`config.mk`:
```
export PLATFORM = ihp-sg13g2
export DESIGN_NAME = mbist_ctrl
export DESIGN_NICKNAME = d
export VERILOG_FILES = /design/src/rtl/mbist_pkg.sv /design/src/rtl/mbist_addr_gen.sv /design/src/rtl/mbist_ctrl.sv
export SDC_FILE = /design/constraint.sdc
export NUM_CORES = 1
export LEC_CHECK = 0
export ABC_CLOCK_PERIOD_IN_PS = 1290
export BUFFER_PORTS_ARGS = -buffer_cell sg13g2_buf_2
export CELL_PAD_IN_SITES_DETAIL_PLACEMENT = 1
export CELL_PAD_IN_SITES_GLOBAL_PLACEMENT = 1
export CORE_MARGIN = 17
export CORE_UTILIZATION = 35
export CTS_BUF_LIST = sg13g2_buf_4 sg13g2_buf_8 sg13g2_buf_16
export DETAILED_ROUTE_END_ITERATION = 8
export GPL_ROUTABILITY_DRIVEN = 1
export PLACE_DENSITY_LB_ADDON = 0.1
export SYNTH_ARGS = -nofsm -noshare
export SYNTH_HDL_FRONTEND = slang
export SYNTH_SLANG_ARGS = --single-unit
```
`constraint.sdc`:
```
create_clock -name clk -period 1.29 [get_ports clk]
set_clock_uncertainty 0.1 [all_clocks]
set_input_delay 0.258 -clock clk [delete_from_list [all_inputs] [get_ports clk]]
set_output_delay 0.258 -clock clk [all_outputs]
set_load 0.05 [all_outputs]
```
`src/rtl/mbist_pkg.sv`:
```
// Shared types and constants for the MBIST sequencer.
// State encoding and pattern-selector bounds.
package mbist_pkg;

  typedef enum logic [2:0] {
    S_IDLE,
    S_WRITE,
    S_READ,
    S_CMP,
    S_DONE
  } mbist_state_e;

  typedef logic [2:0] pat_sel_t;

  localparam int       NUM_PATTERNS = 6;
  localparam pat_sel_t LAST_PAT     = 3'd5;

endpackage

```
`src/rtl/mbist_addr_gen.sv`:
```
// SRAM address counter for the MBIST sequencer.
// Clear has priority over increment; last flags the top address.
module mbist_addr_gen #(
  parameter int ADDR_W = 4
) (
  input  logic              clk,
  input  logic              rst_n,
  input  logic              i_clr,
  input  logic              i_inc,
  output logic [ADDR_W-1:0] o_addr,
  output logic              o_last
);

  localparam logic [ADDR_W-1:0] MAX_ADDR = '1;

  logic [ADDR_W-1:0] r_addr;

  always_ff @(posedge clk or negedge rst_n) begin
    if (!rst_n) begin
      r_addr <= '0;
    end else if (i_clr) begin
      r_addr <= '0;
    end else if (i_inc) begin
      r_addr <= r_addr + 1'b1;
    end
  end

  assign o_addr = r_addr;
  assign o_last = (r_addr == MAX_ADDR);

endmodule

```
`src/rtl/mbist_ctrl.sv`:
```
// MBIST sequencer: write/read-compare each background pattern
// over the whole SRAM and capture the first miscompare.
module mbist_ctrl #(
  parameter int ADDR_W       = 4,
  parameter int DATA_W       = 8,
  parameter bit STOP_ON_FAIL = 1'b1
) (
  input  logic              clk,
  input  logic              rst_n,
  input  logic              start,
  output logic [2:0]        q,
  input  logic [DATA_W-1:0] data_t,
  output logic              mem_we,
  output logic              mem_re,
  output logic [ADDR_W-1:0] mem_addr,
  output logic [DATA_W-1:0] mem_wdata,
  input  logic [DATA_W-1:0] mem_rdata,
  output logic              busy,
  output logic              done,
  output logic              fail,
  output logic [ADDR_W-1:0] fail_addr,
  output logic [2:0]        fail_pat
);

  import mbist_pkg::*;

  mbist_state_e      r_state;
  mbist_state_e      w_next;
  pat_sel_t          r_q;
  logic              r_done;
  logic              r_fail;
  logic [ADDR_W-1:0] r_fail_addr;
  pat_sel_t          r_fail_pat;

  logic              w_clr;
  logic              w_inc;
  logic              w_start;
  logic              w_q_inc;
  logic              w_cap;
  logic              w_miss;
  logic              w_last;
  logic [ADDR_W-1:0] w_addr;

  mbist_addr_gen #(
    .ADDR_W (ADDR_W)
  ) u_addr (
    .clk    (clk),
    .rst_n  (rst_n),
    .i_clr  (w_clr),
    .i_inc  (w_inc),
    .o_addr (w_addr),
    .o_last (w_last)
  );

  assign w_miss = (mem_rdata != data_t);

  always_comb begin
    w_next  = r_state;
    w_clr   = 1'b0;
    w_inc   = 1'b0;
    w_start = 1'b0;
    w_q_inc = 1'b0;
    w_cap   = 1'b0;
    unique case (r_state)
      S_IDLE, S_DONE: begin
        if (start) begin
          w_next  = S_WRITE;
          w_clr   = 1'b1;
          w_start = 1'b1;
        end
      end
      S_WRITE: begin
        if (w_last) begin
          w_clr  = 1'b1;
          w_next = S_READ;
        end else begin
          w_inc = 1'b1;
        end
      end
      S_READ: w_next = S_CMP;
      S_CMP: begin
        w_cap = w_miss && !r_fail;
        if (w_miss && STOP_ON_FAIL) begin
          w_next = S_DONE;
        end else if (!w_last) begin
          w_inc  = 1'b1;
          w_next = S_READ;
        end else if (r_q == LAST_PAT) begin
          w_next = S_DONE;
        end else begin
          w_q_inc = 1'b1;
          w_clr   = 1'b1;
          w_next  = S_WRITE;
        end
      end
      default: w_next = S_IDLE;
    endcase
  end

  always_ff @(posedge clk or negedge rst_n) begin
    if (!rst_n) begin
      r_state     <= S_IDLE;
      r_q         <= '0;
      r_done      <= 1'b0;
      r_fail      <= 1'b0;
      r_fail_addr <= '0;
      r_fail_pat  <= '0;
    end else begin
      r_state <= w_next;
      r_done  <= (r_state == S_DONE) && !w_start;
      if (w_start) begin
        r_q <= '0;
      end else if (w_q_inc) begin
        r_q <= r_q + 3'd1;
      end
      if (w_start) begin
        r_fail      <= 1'b0;
        r_fail_addr <= '0;
        r_fail_pat  <= '0;
      end else if (w_cap) begin
        r_fail      <= 1'b1;
        r_fail_addr <= w_addr;
        r_fail_pat  <= r_q;
      end
    end
  end

  // Strobes decode straight from state so reset kills them at once
  assign mem_we    = (r_state == S_WRITE);
  assign mem_re    = (r_state == S_READ);
  assign mem_addr  = w_addr;
  assign mem_wdata = data_t;
  assign busy      = (r_state == S_WRITE) ||
                     (r_state == S_READ)  ||
                     (r_state == S_CMP);
  assign done      = r_done;
  assign q         = r_q;
  assign fail      = r_fail;
  assign fail_addr = r_fail_addr;
  assign fail_pat  = r_fail_pat;

endmodule
```
# Word-level counts from Yosys, hierarchy flattened
# Cells that the tools add are included.
# Widths: inputs -> output; s select.
# word_totals
elab_cells,58
out_inout_bits,27
inputBits,19
regBits,19
# classes
n_eq_ne,9
n_mux,28
n_reduce_logical,12
n_addsub,2
# ops
operator,count
$mux 3,9
$mux 4,4
$mux 1,12
$pmux 3 s4,1
$ne 8x8->1,1
$eq 3x2->1 const B,2
$eq 3x3->1 const B,2
$reduce_bool 2->1,3
$add 4x1->4 const B,1
$eq 4x4->1 const B,1
$add 3x1->3 const B,1
$eq 3x1->1 const B,1
$logic_not 3->1,1
$pmux 1 s3,1
$logic_and 1x1->1,2
$logic_not 1->1,2
$logic_or 1x1->1,2
$ne 2x1->1 const B,1
$ne 2x2->1 const B,1
$pmux 1 s2,1
$reduce_and 2->1,1
$reduce_or 2->1,1

# Logic depth before layout (Yosys ltp)
# Gate-level depths: netlist (run 1).
# logic_depth
depth_word,7
depth_mapped,6
depth_no_buf,5

# By module
# A second synthesis (run 1) with hierarchy kept.
# unflattened
cells_unflattened,119
hier_area_um2,2021.2
# by_module_without_submodules
mod,n_inst,seq_area_each_um2,area_per_inst_um2,cells_per_inst
mbist_ctrl,1,734.8,1696.5,103
mbist_addr_gen,1,196.0,324.8,16

# Least setup slack after synthesis (run 1)
# OpenSTA, ideal clock, no wires.
# synth_path
path_type,register to register
from,"reg u_addr.r_addr[2], in the netlist u_addr.o_addr[2]"
to,"reg r_q[2], in the netlist q[2]"
stages_incl_launch_ff,6
required_ns,1.066
path_slack_ns,-0.024
arrival_time_ns,1.090
path_buffers,0
cell_sequence,dfrbpq_1 > nand4_1 > nor2_1 > and4_1 > nand3_1 > a21oi_1
# synth_via
elab_chain_len,5
# synth_rtl
item,line,text
from (decl),mbist_addr_gen.sv:16,logic [ADDR_W-1:0] r_addr;
from (signal assigned),mbist_addr_gen.sv:24,r_addr <= r_addr + 1'b1;
$eq 4x4->1,mbist_addr_gen.sv:29,assign o_last = (r_addr == MAX_ADDR);
$mux 1,mbist_ctrl.sv:85,end else if (!w_last) begin
$mux 1,mbist_ctrl.sv:83,if (w_miss && STOP_ON_FAIL) begin
$mux 1,mbist_ctrl.sv:64,unique case (r_state)
$reduce_bool 2->1 (no line),n/a,
to (signal assigned),mbist_ctrl.sv:114,r_q <= r_q + 3'd1;
to (decl),mbist_ctrl.sv:29,pat_sel_t r_q;
# Every way passes these cells.
# A chain may end at the register's enable or synchronous reset.

# Final worst setup path (run 1)
# layout_path
from,reg r_state[1]
to,out mem_re
# layout_via
elab_chain_len,1
# layout_rtl
item,line,text
from (decl),mbist_ctrl.sv:27,mbist_state_e r_state;
from (signal assigned),mbist_ctrl.sv:109,r_state <= w_next;
$eq 3x2->1,mbist_ctrl.sv:130,assign mem_re = (r_state == S_READ);
to (decl),mbist_ctrl.sv:14,"output logic mem_re,"
# Every way passes these cells.

==> impl_metrics.tcl, run 1 <==
set metrics [dict create \
    grt_antenna_before_repair 0 \
    dieArea_mm2 0.0122 \
    r2r-end "u_addr.o_addr[1]" \
    wl_per_cell_um 24.7 \
    setup_violations 0 \
    drt-total-wl_um 4730 \
    drv_cap 0 \
    relSlewSlack_pct 90.2 \
    power_density_mw_per_mm2 800 \
    tapCellCount 0 \
    cts_tree "built" \
    antenna_cells 0 \
    fmax_ghz 0.820 \
    total_power_mw 2.13 \
    min_to "done" \
    endpoint_kind "output port" \
    yosysWarnings 1 \
    synth_most_common_cell "dfrbpq_1" \
    setup_slack_ns 0.0709 \
    grt_first_pass_wirelength_um 7570 \
    drt_iter0_markers 73 \
    fin_crit_sh_pct 94.5 \
    ys_ff_latch 19 \
    tightest_slew_ns 0.246 \
    r2r-start "u_addr.o_addr[2]" \
    r2r_cells 7 \
    crit_arrival_ns 0.86 \
    hold_class "in -> reg" \
    drive_above_1_share_pct 32.5 \
    clk_pin_slew_ns 0.05 \
    synth_seq_area_share_pct 45.8 \
    tns_ns 0 \
    clock_path_buffers 2 \
    die_y_um 110 \
    ioPinCount 46 \
    avgSynthCellArea_um2 16.1 \
    die_w_um 110 \
    grt_max_degree 9 \
    finalCriticalPeriod_ns 1.22 \
    synth.distinct_cells 24 \
    hpwl_um 3860 \
    hold_viol_final 0 \
    holdCritStartpoint "start" \
    portBuffers 45 \
    syn_inst 126 \
    synth_area_leaders "dfrbpq_1, mux2_1, xor2_1, nor2_1, and2_1" \
    syn_to_final_growth_pct 31.0 \
    fin_hold_ws_ns 0.114 \
    fin_util_pct 48.9 \
    synth_common_cells "dfrbpq_1, nor2_1, buf_1, and2_1, xor2_1" \
    ant_nets 0 \
    p_leak_nw 171 \
    via_per_inst 5.51 \
    dr_total_vias 1053 \
    clockRootBuffer "buf_4" \
    drv_fanout 0 \
    routabilityCongestion 0.470 \
    clk_latency_ns 0.19 \
    grt_use_total_pct 5.52 \
    status "finished clean" \
    crit_required_ns 0.93 \
    nets 209 \
    fillers 393 \
    drc 0 \
    syn_area_mm2 0.00203 \
    reg2reg_slack_ns 0.12 \
    start_util_pct 37.3 \
    slew_viol_final 0 \
    drt-pass1-iter-count 4 \
    start_kind "flip-flop" \
    rows 19 \
    critPathMaxFanout 8 \
    htreeDepth 2 \
    synth_top_area_share_pct 45.8 \
    grt_pass1_vias 1149 \
    synth_top_flop_cell "dfrbpq_1" \
    core_area_mm2 0.00545 \
    synth_largest_area_cell "dfrbpq_1" \
    vdd_ir_drop_max_v 0.00757 \
    grt-ovfl-total 0 \
    place_ws_ns -0.0801 \
    critical_path_class "reg -> out" \
    worstHoldPathCells 2 \
    clock-sinks 19 \
    cts_buffers 5 \
    syn-num-nets 145 \
]
sequential cells by signal (all words and copies together), names as in the netlist:
signal / cells
fail_addr: 4
fail_pat: 3
r_state: 3
done: 1
q: 3
u_addr.o_addr: 4
fail: 1
worst max-delay path by stage:
stage / startpoint / depth (start not counted) / to / slack [ns]
4_1_cts: r_state[1] / 4 / mem_re / 0.03
3_3_place_gp: mem_rdata[4] / 7 / u_addr.o_addr[1] / -0.05
3_5_place_dp: mem_rdata[4] / 7 / q[2] / -0.08
5_1_grt: r_state[1] / 4 / mem_re / -0.001
2_1_floorplan: u_addr.o_addr[3] / 5 / q[2] / 0.006
6_report: r_state[1] / 4 / mem_re / 0.07
power breakdown:
part	switching, mW	internal, mW
Clock	0.145	0.150
Combinational	0.485	0.275
Sequential	0.0870	0.991
per-layer routing:
layer / global-route usage, % / share of wire (%) / wire length, µm
Metal2: 14.9 / 59 / 2790
Metal3: 8.10 / 40 / 1900
Metal4: 0 / 0.76 / 36
Metal5: 0 / 0 / 0
worst max-delay path, cell delays in order (launching register included):
cell	delay, ns
dfrbpq_2	0.21
buf_4	0.12
inv_1	0.07
nor3_1	0.12
buf_4	0.16
cells by family (layout without fill, tap and decap cells):
kind of cell	after synthesis	count (layout)	synth area share, %
xor+xnor	9	9	6.42
simple gates	56	56	26.0
compound gates	17	17	9.01
mux	8	8	7.14
buf+inv	17	82	5.62
flops	19	19	45.8
placed cells by master (no fill, tap or decap), drive strengths merged:
cell type	netlist	layout
nand2b	5	5
nand4	4	4
and4	2	2
a21oi	6	6
o21ai	4	4
a221oi	2	2
nor4	3	3
dfrbpq	19	19
and2	9	9
nand3b	2	2
inv	6	9
nand2	5	5
nand3	4	4
mux2	8	8
nor2b	1	1
or4	1	1
nor2	17	17
nor3	3	3
a21o	5	5
buf	11	73
xor2	9	9
layout make-up:
type                    instances  area (µm²)  share of cell area (%)
clock buffers                   5        72.6                    2.72
inverters                       6        32.7                    1.23
flip-flops and latches         19         938                    35.2
clock inverters                 3        16.3                   0.613
repair buffers                 68         615                    23.1
multi-input cells              90         989                    37.1
timing repair:
item | in CTS | in global routing
setup endpoints to repair | 1 | 2
endpoints found under the hold margin | 0 | 0
cloned | 0 | 0
gates resized for setup | 4 | 0
hold buffers | 0 | 0
pin swaps | 0 | 1
setup buffers | 0 | 3
stage by stage:
stage	cells	instance area, µm²
final	191	2660
after global routing	191	2660
after CTS	188	2640
after detailed placement	180	2540
after global placement	180	2540
after floorplan	126	2040
No activity file was read; power rests on OpenSTA's default activity.
==> run 2: changes to the inputs <==
Settings changed: BUFFER_PORTS_ARGS -buffer_cell sg13g2_buf_2 to unset, CORE_UTILIZATION 35 to 43, DONT_BUFFER_PORTS set to 1, SYNTH_HIERARCHICAL set to 1.
==> impl_metrics.tcl, run 2 <==
set metrics [dict create \
    clock_path_buffers 2 \
    drc 0 \
    synth_compound_area_share_pct 4.67 \
    drt-total-wl_um 3850 \
    route.metal4.wl_um 10 \
    status "finished clean" \
    cp_top_family "buffers and inverters" \
    grt_pass1_vias 898 \
    crit_required_ns 0.93 \
    multi_input_area_um2 951 \
    tns_ns 0 \
    synth_largest_area_cell "dfrbpq_1" \
    vdd_ir_drop_max_v 0.00467 \
    grt_first_pass_wirelength_um 6170 \
    die_y_um 103 \
    clk_pin_slew_ns 0.05 \
    cts_hold_buf 0 \
    dp.cells 127 \
    relSlewSlack_pct 87.0 \
    final_cells 135 \
    yosysWarnings 4 \
    synth_area_leaders "dfrbpq_1, mux2_1, xnor2_1, and2_1, nor2_1" \
    start_util_pct 46.1 \
    drt-pass1-iter-count 4 \
    die_w_um 103 \
    critical_path_class "reg -> out" \
    crit_top_cell "nor2_1" \
    synth_top_area_share_pct 46.1 \
    synth_top_flop_cell "dfrbpq_1" \
    setup_violations 0 \
    nets 153 \
    ys_ff_latch 19 \
    final_common_cell "buf_1" \
    clockRootBuffer "buf_4" \
    p_leak_nw 136 \
    rsz0062_at_grt "no" \
    cts_tree "built" \
    clk_latency_ns 0.19 \
    drt_iter0_markers 59 \
    fmax_ghz 0.821 \
    clock-sinks 19 \
    ioPinCount 46 \
    total_power_mw 2.20 \
    power_density_mw_per_mm2 1010 \
    finalCriticalPeriod_ns 1.22 \
    wl_metal3_um 1560 \
    hold_class "in -> reg" \
    tightest_slew_ns 0.326 \
    antenna_cells 0 \
    ant_nets 0 \
    wl_per_cell_um 28.5 \
    drive_above_1_share_pct 15.6 \
    critPathMaxFanout 7 \
    syn_to_final_growth_pct 7.99 \
    synth_mux_area_share_pct 8.98 \
    fillers 299 \
    core_area_mm2 0.00438 \
    synth_most_common_cell "dfrbpq_1" \
    grt_max_degree 20 \
    ff_latch_area_um2 940 \
    start_kind "flip-flop" \
    critPathSlowestCell "dfrbpq_1" \
    dr_total_vias 809 \
    reg2reg_slack_ns 0.08 \
    grt_antenna_before_repair 0 \
    grt_use_total_pct 5.42 \
    synth.distinct_cells 27 \
    syn-num-nets 138 \
    rows 17 \
    dieArea_mm2 0.0105 \
    htreeDepth 2 \
    drv_cap 0 \
    syn_area_mm2 0.00202 \
    avgSynthCellArea_um2 17.0 \
    crit_arrival_ns 0.86 \
    fin_crit_sh_pct 94.4 \
    worst-path-buf-inv 2 \
    hpwl_um 3030 \
    cts_buffers 5 \
    portBuffers 0 \
    slew_viol_final 0 \
    endpoint_kind "output port" \
    hold_viol_final 0 \
    final_cell_mix "buf_1, and2_1, dfrbpq_1" \
    metal2_length_um 2280 \
    synth_comb_area_leader "simple AND/OR/NAND/NOR gates" \
    yosys.area_share.simple_pct 23.9 \
    synth_common_cells "dfrbpq_1, and2_1, nor2_1, mux2_1, xnor2_1" \
    synth-xor-area-share_pct 8.62 \
    max_stage_delay_ns 0.18 \
    drv_fanout 0 \
    path_cells "buf_1 -> nor2_1 -> nor2_1 -> buf_2" \
    syn_inst 119 \
    fin_hold_ws_ns 0.0329 \
    synth_seq_area_share_pct 46.1 \
    via_per_inst 5.99 \
    grt-ovfl-total 0 \
    tapCellCount 0 \
    routabilityCongestion 0.470 \
]
[run 2: changes by cell type in the layout (fill, tap and decap cells not counted), sizes merged, moves of 5 or more]
cell and change:
and2 +5, buf -48, nor2 -6, xnor2 +9
xor2 -6
[run 2: logic make-up (layout without fill, tap and decap cells)]
kind of cell | after synthesis | in the layout
mux | 10 | 10
compound gates | 9 | 9
simple gates | 51 | 51
buf+inv | 18 | 34
xor+xnor | 12 | 12
flops | 19 | 19
[run 2: final cells by class]
| type | count | area share [%] |
|---|---|---|
| Multi-Input combinational cell | 82 | 43.6 |
| Sequential cell | 19 | 43.1 |
| Timing Repair Buffer | 20 | 7.81 |
| Clock buffer | 5 | 3.33 |
| Inverter | 6 | 1.50 |
| Clock inverter | 3 | 0.748 |
[run 2: worst paths after layout]
path,startpoint,to,cells after the start
max in group asynchronous,rst_n,fail_addr[3],0
min in group asynchronous,rst_n,r_state[2],0
setup / recovery,r_state[0],busy,4
hold / removal,start,done,1
setup reg to reg,u_addr/o_addr[3],q[2],4
hold reg to reg,fail,fail,2
[run 2: worst register-to-register path: cells and delay by family, from the launching register on]
kind	cells	stage delay, ns
DFF	1	0.19
muxes	1	0.20
and+or+nand+nor	3	0.60
[run 2: repair_timing]
item | in CTS | in global routing
gates cloned | 0 | 0
setup endpoints to repair | 1 | 2
pin swaps | 0 | 1
gates resized for setup | 1 | 4
endpoints found under the hold margin | 0 | 0
setup buffers | 0 | 0
[run 2: report_power, final]
part           switching (mW)  total [mW]  internal [mW]
registers               0.118        1.14           1.02
logic                   0.498       0.771          0.273
clock network           0.144       0.294          0.150
[run 2: per-layer routing]
layer	global-route usage, %	share of wire (%)	vias up
Metal2	14.2	59	365
Metal5	0	0	-
Metal1	-	-	440
Metal4	0	0.26	0
Metal3	8.26	41	4
[run 2: stage by stage]
step,worst slack [ns],utilization [%],cell area (µm²)
CTS,0.0510,49.4,2160
finish,0.0716,49.8,2180
detailed placement,-0.0579,47.3,2070
global placement,-0.0393,47.3,2070
global route,0.00400,49.8,2180
floorplan,-0.0257,-,2030
==> run 3: changes to the inputs <==
--- a/config.mk
+++ b/config.mk
@@ -15,5 +15,7 @@
 export DONT_BUFFER_PORTS = 1
 export GPL_ROUTABILITY_DRIVEN = 1
+export GPL_TIMING_DRIVEN = 0
 export PLACE_DENSITY_LB_ADDON = 0.1
+export SLEW_MARGIN = 20
 export SYNTH_ARGS = -nofsm -noshare
 export SYNTH_HDL_FRONTEND = slang
==> constraint.sdc (replaced) <==
create_clock -name clk -period 1.29 [get_ports clk]
set_clock_uncertainty 0.1 [all_clocks]
set_input_delay 0.387 -clock clk [delete_from_list [all_inputs] [get_ports clk]]
set_output_delay 0.387 -clock clk [all_outputs]
set_load 0.05 [all_outputs]
==> impl_metrics.tcl, run 3 (synthesis results as in run 2) <==
set metrics [dict create \
    cp_top_family "simple AND/OR/NAND/NOR gates" \
    p_leak_nw 121 \
    fillers 292 \
    violations "negative setup slack" \
    clock_path_buffers 2 \
    grt-ovfl-total 0 \
    htreeDepth 2 \
    crit_required_ns 1.25 \
    clockRootBuffer "buf_4" \
    holdCritStartpoint "start" \
    core_area_mm2 0.00438 \
    crit_arrival_ns 1.28 \
    cts_buffers 5 \
    setup_violations 6 \
    rsz0062_at_grt "yes" \
    multi_input_area_um2 985 \
    r2r_cells 5 \
    die_y_um 103 \
    hold_class "in -> reg" \
    min_to "done" \
    via_per_inst 6.05 \
    grt_pass1_vias 918 \
    tapCellCount 0 \
    hpwl_um 3100 \
    grt_antenna_before_repair 0 \
    clk_latency_ns 0.19 \
    max_stage_delay_ns 0.14 \
    drive_above_1_share_pct 24.3 \
    cts_tree "built" \
    final_cells 152 \
    status "complete, but fails checks" \
    vdd_ir_drop_max_v 0.0109 \
    crit_top_cell "nand4_1" \
    r2r-end "q[1]" \
    endpoint_kind "flip-flop" \
    die_w_um 103 \
    grt_max_degree 20 \
    worst-path-buf-inv 1 \
    start_kind "input pin" \
    routabilityCongestion 0.469 \
    drv_fanout 0 \
    total_power_mw 2.37 \
    ioPinCount 46 \
    fmax_ghz 0.756 \
    r2r-start "u_addr/o_addr[2]" \
    worstHoldPathCells 1 \
    critical_path_class "in -> reg" \
    final_common_cell "buf_1" \
    drv_cap 0 \
    final_cell_mix "buf_1, and2_1, dfrbpq_1" \
    portBuffers 0 \
    drt-pass1-iter-count 4 \
    syn_to_final_growth_pct 19.5 \
    path_cells "xnor2_1 -> nand4_1 -> buf_4 -> or2_2 -> a21oi_2 -> nand4_1 -> xor2_1 -> nor2_1" \
    setup_slack_ns -0.0325 \
    rows 17 \
    ff_latch_area_um2 945 \
    critPathSlowestCell "or2_2" \
    clk_pin_slew_ns 0.05 \
    ant_nets 0 \
    dr_total_vias 919 \
    drt-total-wl_um 4490 \
    dieArea_mm2 0.0105 \
    grt_use_total_pct 6.10 \
    reg2reg_slack_ns -0.03 \
    finalCriticalPeriod_ns 1.32 \
    slew_viol_final 0 \
    start_util_pct 46.1 \
    nets 170 \
    drc 0 \
    antenna_cells 0 \
    wl_per_cell_um 29.5 \
    clock-sinks 19 \
    power_density_mw_per_mm2 982 \
    tightest_slew_ns 0.355 \
    dp.cells 121 \
    fin_hold_ws_ns 0.164 \
    grt_first_pass_wirelength_um 6780 \
    fin_crit_sh_pct 103 \
    tns_ns -0.115 \
    relSlewSlack_pct 85.9 \
    drt_iter0_markers 64 \
    hold_viol_final 0 \
    critPathMaxFanout 4 \
]
[run 3: final cells by class]
cell class / count / share of cell area (%)
Inverter: 6 / 1.88
Clock buffer: 5 / 3.01
Multi-Input combinational cell: 82 / 40.8
Sequential cell: 19 / 39.1
Timing Repair Buffer: 26 / 10.3
Clock inverter: 3 / 0.676
Buffer: 11 / 4.21
[run 3: worst register-to-register path, stage by stage (launching register included)]
cell,delay [ns]
dfrbpq_2,0.29
and4_2,0.25
nand4_1,0.13
buf_2,0.13
nor4_2,0.12
mux2_1,0.19
[run 3: what timing repair did]
| item | 4_1_cts | 5_1_grt |
|---|---|---|
| setup buffers | 8 | 16 |
| hold buffers | 0 | 0 |
| pin swaps | 10 | 11 |
| resized for setup | 15 | 7 |
| endpoints found under the hold margin | 0 | 0 |
| setup endpoints to repair | 8 | 17 |
[run 3: how the worst max path moves through the flow]
stage	start	end	depth (start not counted)
floorplan	mem_rdata[7]	u_addr/o_addr[3]	8
global placement	mem_rdata[1]	u_addr/o_addr[3]	8
detailed placement	r_state[1]	mem_re	4
CTS	u_addr/o_addr[2]	q[2]	5
global route	mem_rdata[1]	u_addr/o_addr[1]	9
finish	mem_rdata[3]	u_addr/o_addr[3]	8
[run 3: layer usage]
metal   routed length (µm)  up-vias  GRT usage, %
Metal2                2730      432          17.6
Metal5                   0        -             0
Metal1                   -      473             -
Metal3                1690       14          8.08
Metal4                  73        0             0
[run 3: power breakdown]
group,internal (mW),total [mW],switching [mW]
combinational,0.358,0.771,0.413
clock,0.150,0.296,0.146
sequential,1.03,1.31,0.280
[run 3: through the flow]
stage / util (%) / worst slack, ns / instance area (µm²)
after floorplan: - / -0.155 / 2030
after global placement: 46.4 / -0.217 / 2030
after detailed placement: 46.8 / -0.300 / 2050
after CTS: 51.8 / -0.0161 / 2270
after global routing: 55.1 / -0.0820 / 2410
final: 55.1 / -0.0325 / 2410
